[src/rtl/pipeline_hazard_ctrl_if.sv]
// Hazard-control bundle: ID/EX hazard inputs toward the sequencer and the
// pipeline-register enables / bubbles coming back from it.
interface pipeline_hazard_ctrl_if;
  localparam int unsigned REG_W = 5;

  logic [REG_W-1:0] id_rn;
  logic [REG_W-1:0] id_rm;
  logic             id_use_rn;
  logic             id_use_rm;
  logic             ex_memread;
  logic [REG_W-1:0] ex_rd;
  logic             ex_mul;
  logic             br_taken;

  logic pc_write;
  logic ifid_write;
  logic ifid_flush;
  logic idex_write;
  logic idex_bubble;
  logic exmem_bubble;
  logic mul_busy;

  modport master (
    output id_rn, id_rm, id_use_rn, id_use_rm, ex_memread, ex_rd, ex_mul, br_taken,
    input  pc_write, ifid_write, ifid_flush, idex_write, idex_bubble, exmem_bubble, mul_busy
  );

  modport slave (
    input  id_rn, id_rm, id_use_rn, id_use_rm, ex_memread, ex_rd, ex_mul, br_taken,
    output pc_write, ifid_write, ifid_flush, idex_write, idex_bubble, exmem_bubble, mul_busy
  );
endinterface

[src/rtl/pipeline_hazard_ctrl.sv]
// Stall/flush sequencer for the 5-stage pipeline: load-use stall, multi-cycle MUL hold, taken-branch squash.
// Optional PIPE_CTRL_PERF_EN adds a saturating stall_cnt port counting cycles with pc_write low.
module pipeline_hazard_ctrl #(
  parameter int unsigned MUL_CYCLES = 4
) (
  input  logic                    clk,
  input  logic                    reset,
  pipeline_hazard_ctrl_if.slave   hz
`ifdef PIPE_CTRL_PERF_EN
  ,
  output logic [31:0]             stall_cnt
`endif
);

  localparam int unsigned REG_W  = 5;
  localparam int unsigned CNT_W  = 4;
  localparam int unsigned PERF_W = 32;
  localparam logic [REG_W-1:0] XZR = REG_W'(31);
  localparam bit MUL_STALL_EN = (MUL_CYCLES > 1);
  // MUL_CYCLES==1 never loads the counter; guard keeps the subtraction from wrapping.
  localparam logic [CNT_W-1:0] CNT_LOAD = MUL_STALL_EN ? CNT_W'(MUL_CYCLES - 2) : CNT_W'(0);

  typedef enum logic {
    RUN  = 1'b0,
    MULW = 1'b1
  } state_t;

  state_t           state, state_nxt;
  logic [CNT_W-1:0] cnt, cnt_nxt;

  logic load_use;
  logic mul_start;
  logic pc_write_c;
  logic ifid_write_c;
  logic ifid_flush_c;
  logic idex_write_c;
  logic idex_bubble_c;
  logic exmem_bubble_c;
  logic mul_busy_c;

  // XZR as a load destination never produces a value anyone waits for.
  always_comb begin
    load_use = hz.ex_memread && (hz.ex_rd != XZR) &&
               ((hz.id_use_rn && (hz.id_rn == hz.ex_rd)) ||
                (hz.id_use_rm && (hz.id_rm == hz.ex_rd)));
    mul_start = MUL_STALL_EN && hz.ex_mul;
  end

  always_ff @(posedge clk or posedge reset) begin
    if (reset) begin
      state <= RUN;
      cnt   <= '0;
    end else begin
      state <= state_nxt;
      cnt   <= cnt_nxt;
    end
  end

  always_comb begin
    state_nxt      = state;
    cnt_nxt        = cnt;
    pc_write_c     = 1'b1;
    ifid_write_c   = 1'b1;
    ifid_flush_c   = 1'b0;
    idex_write_c   = 1'b1;
    idex_bubble_c  = 1'b0;
    exmem_bubble_c = 1'b0;
    mul_busy_c     = 1'b0;

    if (reset) begin
      // Hold fetch and drain every stage with NOPs while reset is asserted.
      state_nxt      = RUN;
      cnt_nxt        = '0;
      pc_write_c     = 1'b0;
      ifid_write_c   = 1'b0;
      ifid_flush_c   = 1'b1;
      idex_write_c   = 1'b1;
      idex_bubble_c  = 1'b1;
      exmem_bubble_c = 1'b1;
      mul_busy_c     = 1'b0;
    end else begin
      unique case (state)
        RUN: begin
          if (hz.br_taken) begin
            // Squash the two wrong-path instructions in IF/ID and ID/EX.
            ifid_flush_c  = 1'b1;
            idex_bubble_c = 1'b1;
          end else if (mul_start) begin
            state_nxt      = MULW;
            cnt_nxt        = CNT_LOAD;
            pc_write_c     = 1'b0;
            ifid_write_c   = 1'b0;
            idex_write_c   = 1'b0;
            exmem_bubble_c = 1'b1;
            mul_busy_c     = 1'b1;
          end else if (load_use) begin
            pc_write_c    = 1'b0;
            ifid_write_c  = 1'b0;
            idex_bubble_c = 1'b1;
          end
        end

        MULW: begin
          // MUL owns EX here, so branch and load-use inputs cannot be valid.
          pc_write_c     = 1'b0;
          ifid_write_c   = 1'b0;
          idex_write_c   = 1'b0;
          exmem_bubble_c = 1'b1;
          mul_busy_c     = 1'b1;
          if (cnt == '0) begin
            state_nxt = RUN;
          end else begin
            cnt_nxt = cnt - CNT_W'(1);
          end
        end

        default: begin
          state_nxt = RUN;
          cnt_nxt   = '0;
        end
      endcase
    end
  end

  always_comb begin
    hz.pc_write     = pc_write_c;
    hz.ifid_write   = ifid_write_c;
    hz.ifid_flush   = ifid_flush_c;
    hz.idex_write   = idex_write_c;
    hz.idex_bubble  = idex_bubble_c;
    hz.exmem_bubble = exmem_bubble_c;
    hz.mul_busy     = mul_busy_c;
  end

`ifdef PIPE_CTRL_PERF_EN
  // Saturating count of cycles in which fetch was held.
  always_ff @(posedge clk or posedge reset) begin
    if (reset) begin
      stall_cnt <= '0;
    end else if (!pc_write_c && (stall_cnt != {PERF_W{1'b1}})) begin
      stall_cnt <= stall_cnt + PERF_W'(1);
    end
  end
`endif

endmodule
[src/flat_wrapper.sv]
// flat-port wrapper written by rule: the top's interface ports become plain ports
module pipeline_hazard_ctrl_flat 
#(
  parameter int unsigned MUL_CYCLES = 4
)
  (clk, reset, hz_id_rn, hz_id_rm, hz_id_use_rn, hz_id_use_rm, hz_ex_memread, hz_ex_rd, hz_ex_mul, hz_br_taken, hz_pc_write, hz_ifid_write, hz_ifid_flush, hz_idex_write, hz_idex_bubble, hz_exmem_bubble, hz_mul_busy);
  pipeline_hazard_ctrl_if hz_i ();
  input  logic clk;
  input  logic reset;
  input wire logic [$bits(hz_i.id_rn)-1:0] hz_id_rn;
  input wire logic [$bits(hz_i.id_rm)-1:0] hz_id_rm;
  input wire logic [$bits(hz_i.id_use_rn)-1:0] hz_id_use_rn;
  input wire logic [$bits(hz_i.id_use_rm)-1:0] hz_id_use_rm;
  input wire logic [$bits(hz_i.ex_memread)-1:0] hz_ex_memread;
  input wire logic [$bits(hz_i.ex_rd)-1:0] hz_ex_rd;
  input wire logic [$bits(hz_i.ex_mul)-1:0] hz_ex_mul;
  input wire logic [$bits(hz_i.br_taken)-1:0] hz_br_taken;
  output wire logic [$bits(hz_i.pc_write)-1:0] hz_pc_write;
  output wire logic [$bits(hz_i.ifid_write)-1:0] hz_ifid_write;
  output wire logic [$bits(hz_i.ifid_flush)-1:0] hz_ifid_flush;
  output wire logic [$bits(hz_i.idex_write)-1:0] hz_idex_write;
  output wire logic [$bits(hz_i.idex_bubble)-1:0] hz_idex_bubble;
  output wire logic [$bits(hz_i.exmem_bubble)-1:0] hz_exmem_bubble;
  output wire logic [$bits(hz_i.mul_busy)-1:0] hz_mul_busy;
  assign hz_i.id_rn = hz_id_rn;
  assign hz_i.id_rm = hz_id_rm;
  assign hz_i.id_use_rn = hz_id_use_rn;
  assign hz_i.id_use_rm = hz_id_use_rm;
  assign hz_i.ex_memread = hz_ex_memread;
  assign hz_i.ex_rd = hz_ex_rd;
  assign hz_i.ex_mul = hz_ex_mul;
  assign hz_i.br_taken = hz_br_taken;
  assign hz_pc_write = hz_i.pc_write;
  assign hz_ifid_write = hz_i.ifid_write;
  assign hz_ifid_flush = hz_i.ifid_flush;
  assign hz_idex_write = hz_i.idex_write;
  assign hz_idex_bubble = hz_i.idex_bubble;
  assign hz_exmem_bubble = hz_i.exmem_bubble;
  assign hz_mul_busy = hz_i.mul_busy;
  pipeline_hazard_ctrl #(.MUL_CYCLES(MUL_CYCLES)) u_core (.clk(clk), .reset(reset), .hz(hz_i));
endmodule
[config.mk]
export PLATFORM = asap7
export DESIGN_NAME = pipeline_hazard_ctrl_flat
export DESIGN_NICKNAME = d
export VERILOG_FILES = /design/src/rtl/pipeline_hazard_ctrl_if.sv /design/src/rtl/pipeline_hazard_ctrl.sv /design/src/flat_wrapper.sv
export SDC_FILE = /design/constraint.sdc
export NUM_CORES = 1
export LEC_CHECK = 0
export ABC_AREA = 1
export BUFFER_PORTS_ARGS = -buffer_cell BUFx2_ASAP7_75t_R
export CAP_MARGIN = 10
export CORE_AREA = 1 1 5.7 5.9
export CORNER = BC
export DETAILED_ROUTE_END_ITERATION = 16
export DIE_AREA = 0 0 6.7 6.9
export PLACE_DENSITY = 0.72
export SYNTH_ARGS = -nofsm -noshare
export SYNTH_HDL_FRONTEND = slang
export SYNTH_SLANG_ARGS = --single-unit
[constraint.sdc]
# times in ps, capacitances in fF
create_clock -name clk -period 160 [get_ports clk]
set_input_delay 32 -clock clk [delete_from_list [all_inputs] [get_ports clk]]
set_output_delay 32 -clock clk [all_outputs]
set_load 1 [all_outputs]
# Word level (Yosys, flattened, before mapping)
# Cells that the tools add are included.
# op_classes
add_sub_neg	1
n_mul	0
div_mod_pow	0
magnitude_cmp	0
n_eq_ne	6
shifts	0
muxes	30
bitwise	1
reduce_logical	7
# op_table
operator	n
$mux W1	21
$mux W4	4
$eq A5 B5 Y1	2
$ne A3 B3 Y1 const B	3
$pmux W1 S2	4
$pmux W4 S2	1
$ne A5 B5 Y1 const B	1
$logic_and A1 B1 Y1	4
$logic_not A4 Y1	1
$sub A4 B1 Y4 const B	1
$reduce_and A3 Y1	1
$logic_or A1 B1 Y1	1
$not A1 Y1	1
# totals
register_bits	5
latchBits	0
ramBits	0
mem_bits_ro	0
input_bits	22
output_inout_bits	7
elab_cells	47
n_memories	0

# Logic depth before layout (Yosys ltp)
# Gate-level depths: netlist of the first run.
# logic_depth
depth_word	9
ltp_mapped	7
ltp_nobuf	6

# Worst setup path after synthesis of the first run
# OpenSTA, ideal clock, no wires.
# synth_timing
path_kind	input-to-output
from	input port hz_id_rn[1]
to	output port hz_pc_write
t_arrival_ps	124.4
t_required_ps	128.0
setup_slack_ps	3.6
path_stages	7
n_path_buf	1
cell_sequence	XNOR2x2 > NAND2x1 > NOR2x1 > NAND2x1 > AOI21x1 > AOI21x1 > BUFx2
# synth_via
elab_chain_cells	9
# synth_lines
item	line_no	rtl
start: declaration	flat_wrapper.sv:10	input wire logic [$bits(hz_i.id_rn)-1:0] hz_id_rn;
$eq A5 B5 Y1	pipeline_hazard_ctrl.sv:44	((hz.id_use_rn && (hz.id_rn == hz.ex_rd)) ||
$logic_and A1 B1 Y1	pipeline_hazard_ctrl.sv:44	
$logic_or A1 B1 Y1	pipeline_hazard_ctrl.sv:44	
$logic_and A1 B1 Y1	pipeline_hazard_ctrl.sv:43	load_use = hz.ex_memread && (hz.ex_rd != XZR) &&
$mux W1 (3 in a row)	n/a	
$pmux W1 S2	n/a	
$mux W1	n/a	
end: declaration	flat_wrapper.sv:18	output wire logic [$bits(hz_i.pc_write)-1:0] hz_pc_write;
# Every way passes these cells.

# Final worst setup path of the first run
# layout_timing
from	register u_core.state
to	output port hz_idex_bubble
# layout_via
elab_chain_cells	2
# layout_lines
item	line_no	rtl
start: declaration	pipeline_hazard_ctrl.sv:28	state_t state, state_nxt;
start signal: assignment	pipeline_hazard_ctrl.sv:54	state <= state_nxt;
$mux W1	pipeline_hazard_ctrl.sv:82	unique case (state)
$mux W1	pipeline_hazard_ctrl.sv:70	if (reset) begin
end: declaration	flat_wrapper.sv:22	output wire logic [$bits(hz_i.idex_bubble)-1:0] hz_idex_bubble;
# Every way passes these cells.

==> results by group, run 1 <==
Critical path
  • Worst R2R Start: u_core.state
  • Setup CP Type: flip-flop to output pin
  • Critical path endpoint category: output pin
  • Worst path arrival time: about 150 ps
  • Nature of the critical path startpoint: flip-flop
  • R2r setup slk: -3 ps
  • Worst flop-to-flop path endpoint: u_core.cnt[0]
  • Worst EP required: 128 ps
  • Reg2Reg Depth: 7
  • CP max FO: 4

Routing
  • Post-detailed-route count of antenna-violating nets: 0
  • Max layer used: M5
  • M4 Wirelength: 22 microns
  • WL M2: 54 microns
  • Residual DRC: 0
  • 1st-pass router iterations: 2
  • Routed wire length: 154 microns
  • Vias post-DR: 668
  • M3 WL: 64 microns
  • Vias/cell: about 4.6
  • DR iter-0 viols: 11
  • Avg WL per Cell: about 1.1 microns

Floorplan
  • Die X: 6.70 microns
  • Area of the core: 21.3 sq um
  • I/O pins: 29
  • Die area: 46.2 sq um
  • Die extent in y: between 6 and 7 microns
  • Initial Utilization: 0.414
  • Row cnt: 17

Global route
  • Largest net degree at the start of global routing: 12
  • GRT Total Usage: 0.0470
  • First-pass GRT wire length: 278 microns
  • Grt total ovfl: 0
  • Vias in the first global route: 745

Clock tree
  • TritonCTS Buffers: 3
  • Clock H-tree levels: 1
  • Hold buffers post-CTS: 0
  • Reg clk slew, reported paths: 9 ps
  • CTS sink cnt: 5
  • Clock latency on the worst-skew pair: 26 ps
  • Maximum clock insertion buffer count: 2
  • Clock root buffer: BUFx2
  • CTS tree: built

Logic synthesis
  • Synth Cell Area: 8.82 sq um
  • Synthesized area per cell: 0.128 sq um
  • Distinct cell type count after synthesis: 20
  • Flip-flop and latch count after synthesis: 5
  • Cells after Synth: slightly below 70
  • Synth warnings: 1
  • Sequential area share after synthesis: 0.215

Place
  • Dpl ws: -15.2 ps
  • Gpl congestion: 0.486
  • Port Buffers: 28
  • Dpl hpwl: 144 microns
  • Cells after DPL: 136

STA
  • Max Fclk: between 5 and 6 GHz
  • Period minus WS final: 178 ps
  • Worst slew margin: 0.877
  • Tcrit/Tclk final: 1.11
  • Final hold vios: 0
  • # setup viols final: 10
  • RSZ-0062 raised after global routing: yes
  • Skew final: roughly 1.1 ps
  • Worst-margin pin slew: 39.3 ps
  • Setup_tns: -87.5 ps
  • Final Worst Setup Slack: -18.2 ps
  • Slew Limit Fails: 0

Cells and area
  • Most frequent cells in the layout: BUFx2 (27), BUFx3 (12), XNOR2x2 (11)
  • Cell Count, Final, Fillers Out: 144
  • Nets: 133
  • Fill cells: 129
  • Layout cell share with drive strength beyond 1: 0.618
  • Inserted Diodes: 0
  • Multi-input gate area: 6.40 sq um
  • Register Area: 1.90 sq um
  • Commonest non-fill, non-tap cell in the layout: BUFx2
  • P&R area growth vs syn: 48.3%

Status
  • Outcome: finished with violations
  • Failing checks: negative setup slack

Power and ir drop
  • Peak supply drop: 5.84 mV
  • Static Leak: 7.99 nW
  • PwrDens: 15300 nW/um^2
  • Power, Total: roughly 0.00020 W

Worst hold path
  • Hold crit path type: input pin to asynchronous set/reset pin

Flow run
  • Max-cap viol count: 0
## layer usage
metal	GRT usage	vias up
M6	0	0
M4	0.0312	13
M2	0.0937	328
M5	0.0370	0
M7	0	-
M3	0.0750	36
M1	-	291
## worst max-delay path by stage
stage                endpoint         start
6_report       hz_idex_bubble  u_core.state
5_1_grt        hz_idex_bubble  u_core.state
4_1_cts        hz_idex_bubble  u_core.state
3_5_place_dp      hz_pc_write   hz_ex_rd[1]
3_3_place_gp    hz_ifid_write   hz_ex_rd[1]
2_1_floorplan     hz_pc_write   hz_id_rn[1]
## synth_stat cells (all sizes together)
| cell | instances | area [sq um] |
|---|---|---|
| AND2 | 1 | 0.0875 |
| AND3 | 3 | 0.262 |
| AO21 | 2 | 0.175 |
| AOI21 | 5 | 0.583 |
| BUF | 2 | 0.219 |
| DFFASRHQN | 5 | 1.90 |
| INV | 10 | 0.554 |
| NAND2 | 14 | 1.46 |
| NAND3 | 1 | 0.160 |
| NOR2 | 3 | 0.262 |
| NOR3 | 2 | 0.321 |
| OA21 | 4 | 0.408 |
| OAI21 | 4 | 0.467 |
| TIEHI | 1 | 0.0437 |
| XNOR2 | 11 | 1.76 |
| XOR2 | 1 | 0.160 |
## final cells by class
type,instances,area share
Multi-Input combinational cell,51,0.489
Tie cell,5,0.0167
Sequential cell,5,0.145
Clock buffer,4,0.0223
Tap cell,34,0.0758
Timing Repair Buffer,35,0.208
Inverter,10,0.0424
## cells by family (layout without fill, tap and decap cells)
| group | Yosys count | after routing | synth area share |
|---|---|---|---|
| other | 1 | 5 | 0.00496 |
| XOR/XNOR | 12 | 12 | 0.218 |
| AO/OA/AOI/OAI | 15 | 15 | 0.185 |
| buffers and inverters | 12 | 49 | 0.0876 |
| flip-flops | 5 | 5 | 0.215 |
| AND/OR/NAND/NOR | 24 | 24 | 0.289 |
## worst max-delay path: stages, from the launching register on
cell and delay [ps]:
DFFASRHQNx1 52, INVx4 8, AOI21x1 16, NOR2x1 18
AOI21x1 12, BUFx3 14
## where the power goes
group | switching, W | internal [W] | total (W)
clock network | 0.0000192 | 0.0000327 | 0.0000519
registers | 0.00000371 | 0.0000353 | 0.0000390
logic | 0.0000513 | 0.0000574 | 0.000109
## registers in the layout (all words and copies together) (netlist names)
| signal | count |
|---|---|
| u_core.cnt | 4 |
| u_core.state | 1 |
## stage by stage
stage	hold WS, ps	area [sq um]	utilization
6_report	10.0	13.1	0.614
5_1_grt	9.04	13.1	0.614
4_1_cts	9.46	12.9	0.605
3_5_place_dp	40.5	12.1	0.566
3_3_place_gp	39.4	12.1	0.566
2_1_floorplan	21.2	9.00	-
## repair_timing
action                                  4_1_cts  5_1_grt
pin swaps                                     9        0
setup buffers                                 2        2
resized for setup                            10        0
endpoints found under the setup margin        7       10
No activity file was read; power rests on OpenSTA's default activity.
==> run 2, diff against run 1 <==
--- a/config.mk
+++ b/config.mk
@@ -7,12 +7,12 @@
 export LEC_CHECK = 0
 export ABC_AREA = 1
 export BUFFER_PORTS_ARGS = -buffer_cell BUFx2_ASAP7_75t_R
-export CAP_MARGIN = 10
-export CORE_AREA = 1 1 5.7 5.9
+export CORE_AREA = 1 1 6.2 5.4
 export CORNER = BC
 export DETAILED_ROUTE_END_ITERATION = 16
-export DIE_AREA = 0 0 6.7 6.9
-export PLACE_DENSITY = 0.72
+export DIE_AREA = 0 0 7.2 6.4
+export PLACE_DENSITY = 0.73
+export SKIP_CTS_REPAIR_TIMING = 1
 export SYNTH_ARGS = -nofsm -noshare
 export SYNTH_HDL_FRONTEND = slang
 export SYNTH_SLANG_ARGS = --single-unit
==> run 2 against run 1 <==
The run still ends with negative setup slack unresolved; sequential share of layout area grew 0.16 points; critical endpoint unchanged; worst setup slack gained 0.54 ps; die area shrank 0.32%; worst hold slack lost 0.090 ps.
==> results by group, run 2 (synthesis gave the netlist of run 1 again) <==
Routing
  • Residual DRC: 0
  • DR iter-0 viols: 2
  • 1st-pass router iterations: 2
  • Avg WL per Cell: 1.06 microns
  • Vias post-DR: 658
  • WL M2: 60 microns
  • Vias/cell: between 4 and 5
  • M3 WL: 59 microns
  • M4 Wirelength: 14 microns
  • Post-detailed-route count of antenna-violating nets: 0
  • Routed wire length: around 150 microns

Cells and area
  • Fill cells: approximately 130
  • Final Core Density: 0.584
  • Nets: 132
  • Layout cell share with drive strength beyond 1: 0.615
  • Commonest non-fill, non-tap cell in the layout: BUFx2
  • Reg with most FFs: u_core.cnt
  • Cell Count, Final, Fillers Out: 141
  • Largest register FFs: 4
  • Most frequent cells in the layout: BUFx2 (27), XNOR2x2 (11), BUFx3 (11)
  • Biggest regs: u_core.cnt (4), u_core.state (1)
  • P&R area growth vs syn: 46.6%
  • Inserted Diodes: 0

STA
  • Final hold vios: 0
  • Worst-margin pin slew: 39.7 ps
  • Setup_tns: -80.5 ps
  • Period minus WS final: 178 ps
  • Tcrit/Tclk final: 1.11
  • Worst slew margin: 0.876
  • Max Fclk: 5.63 GHz
  • Skew final: 1.14 ps
  • Slew Limit Fails: 0
  • Final Worst Setup Slack: -17.6 ps
  • RSZ-0062 raised after global routing: yes
  • # setup viols final: 7

Critical path
  • Worst R2R Start: u_core.state
  • Nature of the critical path startpoint: flip-flop
  • Worst path arrival time: 146 ps
  • R2r setup slk: 8 ps
  • Worst EP required: around 130 ps
  • CP max FO: 4
  • CP startpoint: u_core.state
  • Critical path endpoint category: output pin
  • Setup CP Type: flip-flop to output pin

Global route
  • Largest net degree at the start of global routing: 12
  • Grt total ovfl: 0
  • Vias in the first global route: ~660
  • First-pass GRT wire length: 259 microns
  • GRT Total Usage: 0.0442

Clock tree
  • CTS sink cnt: 5
  • Clock H-tree levels: 1
  • TritonCTS Buffers: 3
  • CTS tree: built
  • Reg clk slew, reported paths: 9 ps
  • Clock root buffer: BUFx2
  • Maximum clock insertion buffer count: 2
  • Clock latency on the worst-skew pair: ~26 ps

Place
  • Dpl hpwl: 139 microns
  • Cells after DPL: 134
  • Gpl congestion: a little under 0.5
  • Port Buffers: 28

Power and ir drop
  • Static Leak: roughly 7.9 nW
  • Power, Total: ~0.0002 W
  • PwrDens: 15400 nW/um^2
  • Peak supply drop: 7.10 mV

Flow run
  • Max-cap viol count: 0

Floorplan
  • Initial Utilization: 0.398
  • Row cnt: 16
  • Die X: 7.20 microns
  • Die extent in y: 6.40 microns
  • Area of the core: approximately 22 sq um
  • Die area: 46.1 sq um
  • I/O pins: 29

Status
  • Failing checks: negative setup slack
  • Outcome: finished with violations

Worst hold path
  • Hold crit path type: input pin to asynchronous set/reset pin
run 2: cell types whose count changed in the layout (fill, tap and decap cells not counted), sizes merged:
| cell | before | now |
|---|---|---|
| BUF | 39 | 38 |
run 2: worst paths after layout:
kind                                  end  depth (start not counted)
max in group asynchronous   u_core.cnt[3]                          2
min                          u_core.state                          2
max                        hz_idex_bubble                          5
min in group clk             u_core.state                          3
max reg2reg                 u_core.cnt[2]                          6
min reg2reg                 u_core.cnt[3]                          1
run 2: stage by stage:
step | cell area [sq um] | worst slack [ps] | hold slack, ps
4_1_cts | 12.3 | -19.7 | 9.61
3_3_place_gp | 12.0 | -15.4 | 39.8
3_5_place_dp | 12.0 | -16.6 | 40.5
2_1_floorplan | 9.00 | 3.55 | 21.2
6_report | 12.9 | -17.6 | 9.94
5_1_grt | 12.9 | -23.7 | 8.41
run 2: final cells by class:
cell class	instances	area (sq um)	area share
well taps	32	0.933	0.0722
flip-flops and latches	5	1.90	0.147
repair buffers	34	2.64	0.204
inverters	10	0.554	0.0428
multi-input cells	51	6.40	0.495
clock buffers	4	0.292	0.0225
tie cells	5	0.219	0.0169
run 2: power by group:
| part | internal, W | switching (W) |
|---|---|---|
| Sequential | 0.0000353 | 0.00000420 |
| Clock | 0.0000327 | 0.0000189 |
| Combinational | 0.0000574 | 0.0000508 |
run 2: worst max-delay path, cell delays in order (launching register included):
cell and delay [ps]:
DFFASRHQNx1 52, INVx4 7, AOI21x1 15, NOR2x1 18, AOI21x1 12, BUFx3 14
run 2: layer usage:
metal | up-vias | part of all wire | GRT usage
M1 | 289 | - | -
M2 | 322 | 0.40 | 0.0942
M3 | 32 | 0.40 | 0.0714
M4 | 15 | 0.094 | 0.0204
M5 | 0 | 0.10 | 0.0359
M6 | 0 | 0 | 0
M7 | - | 0 | 0
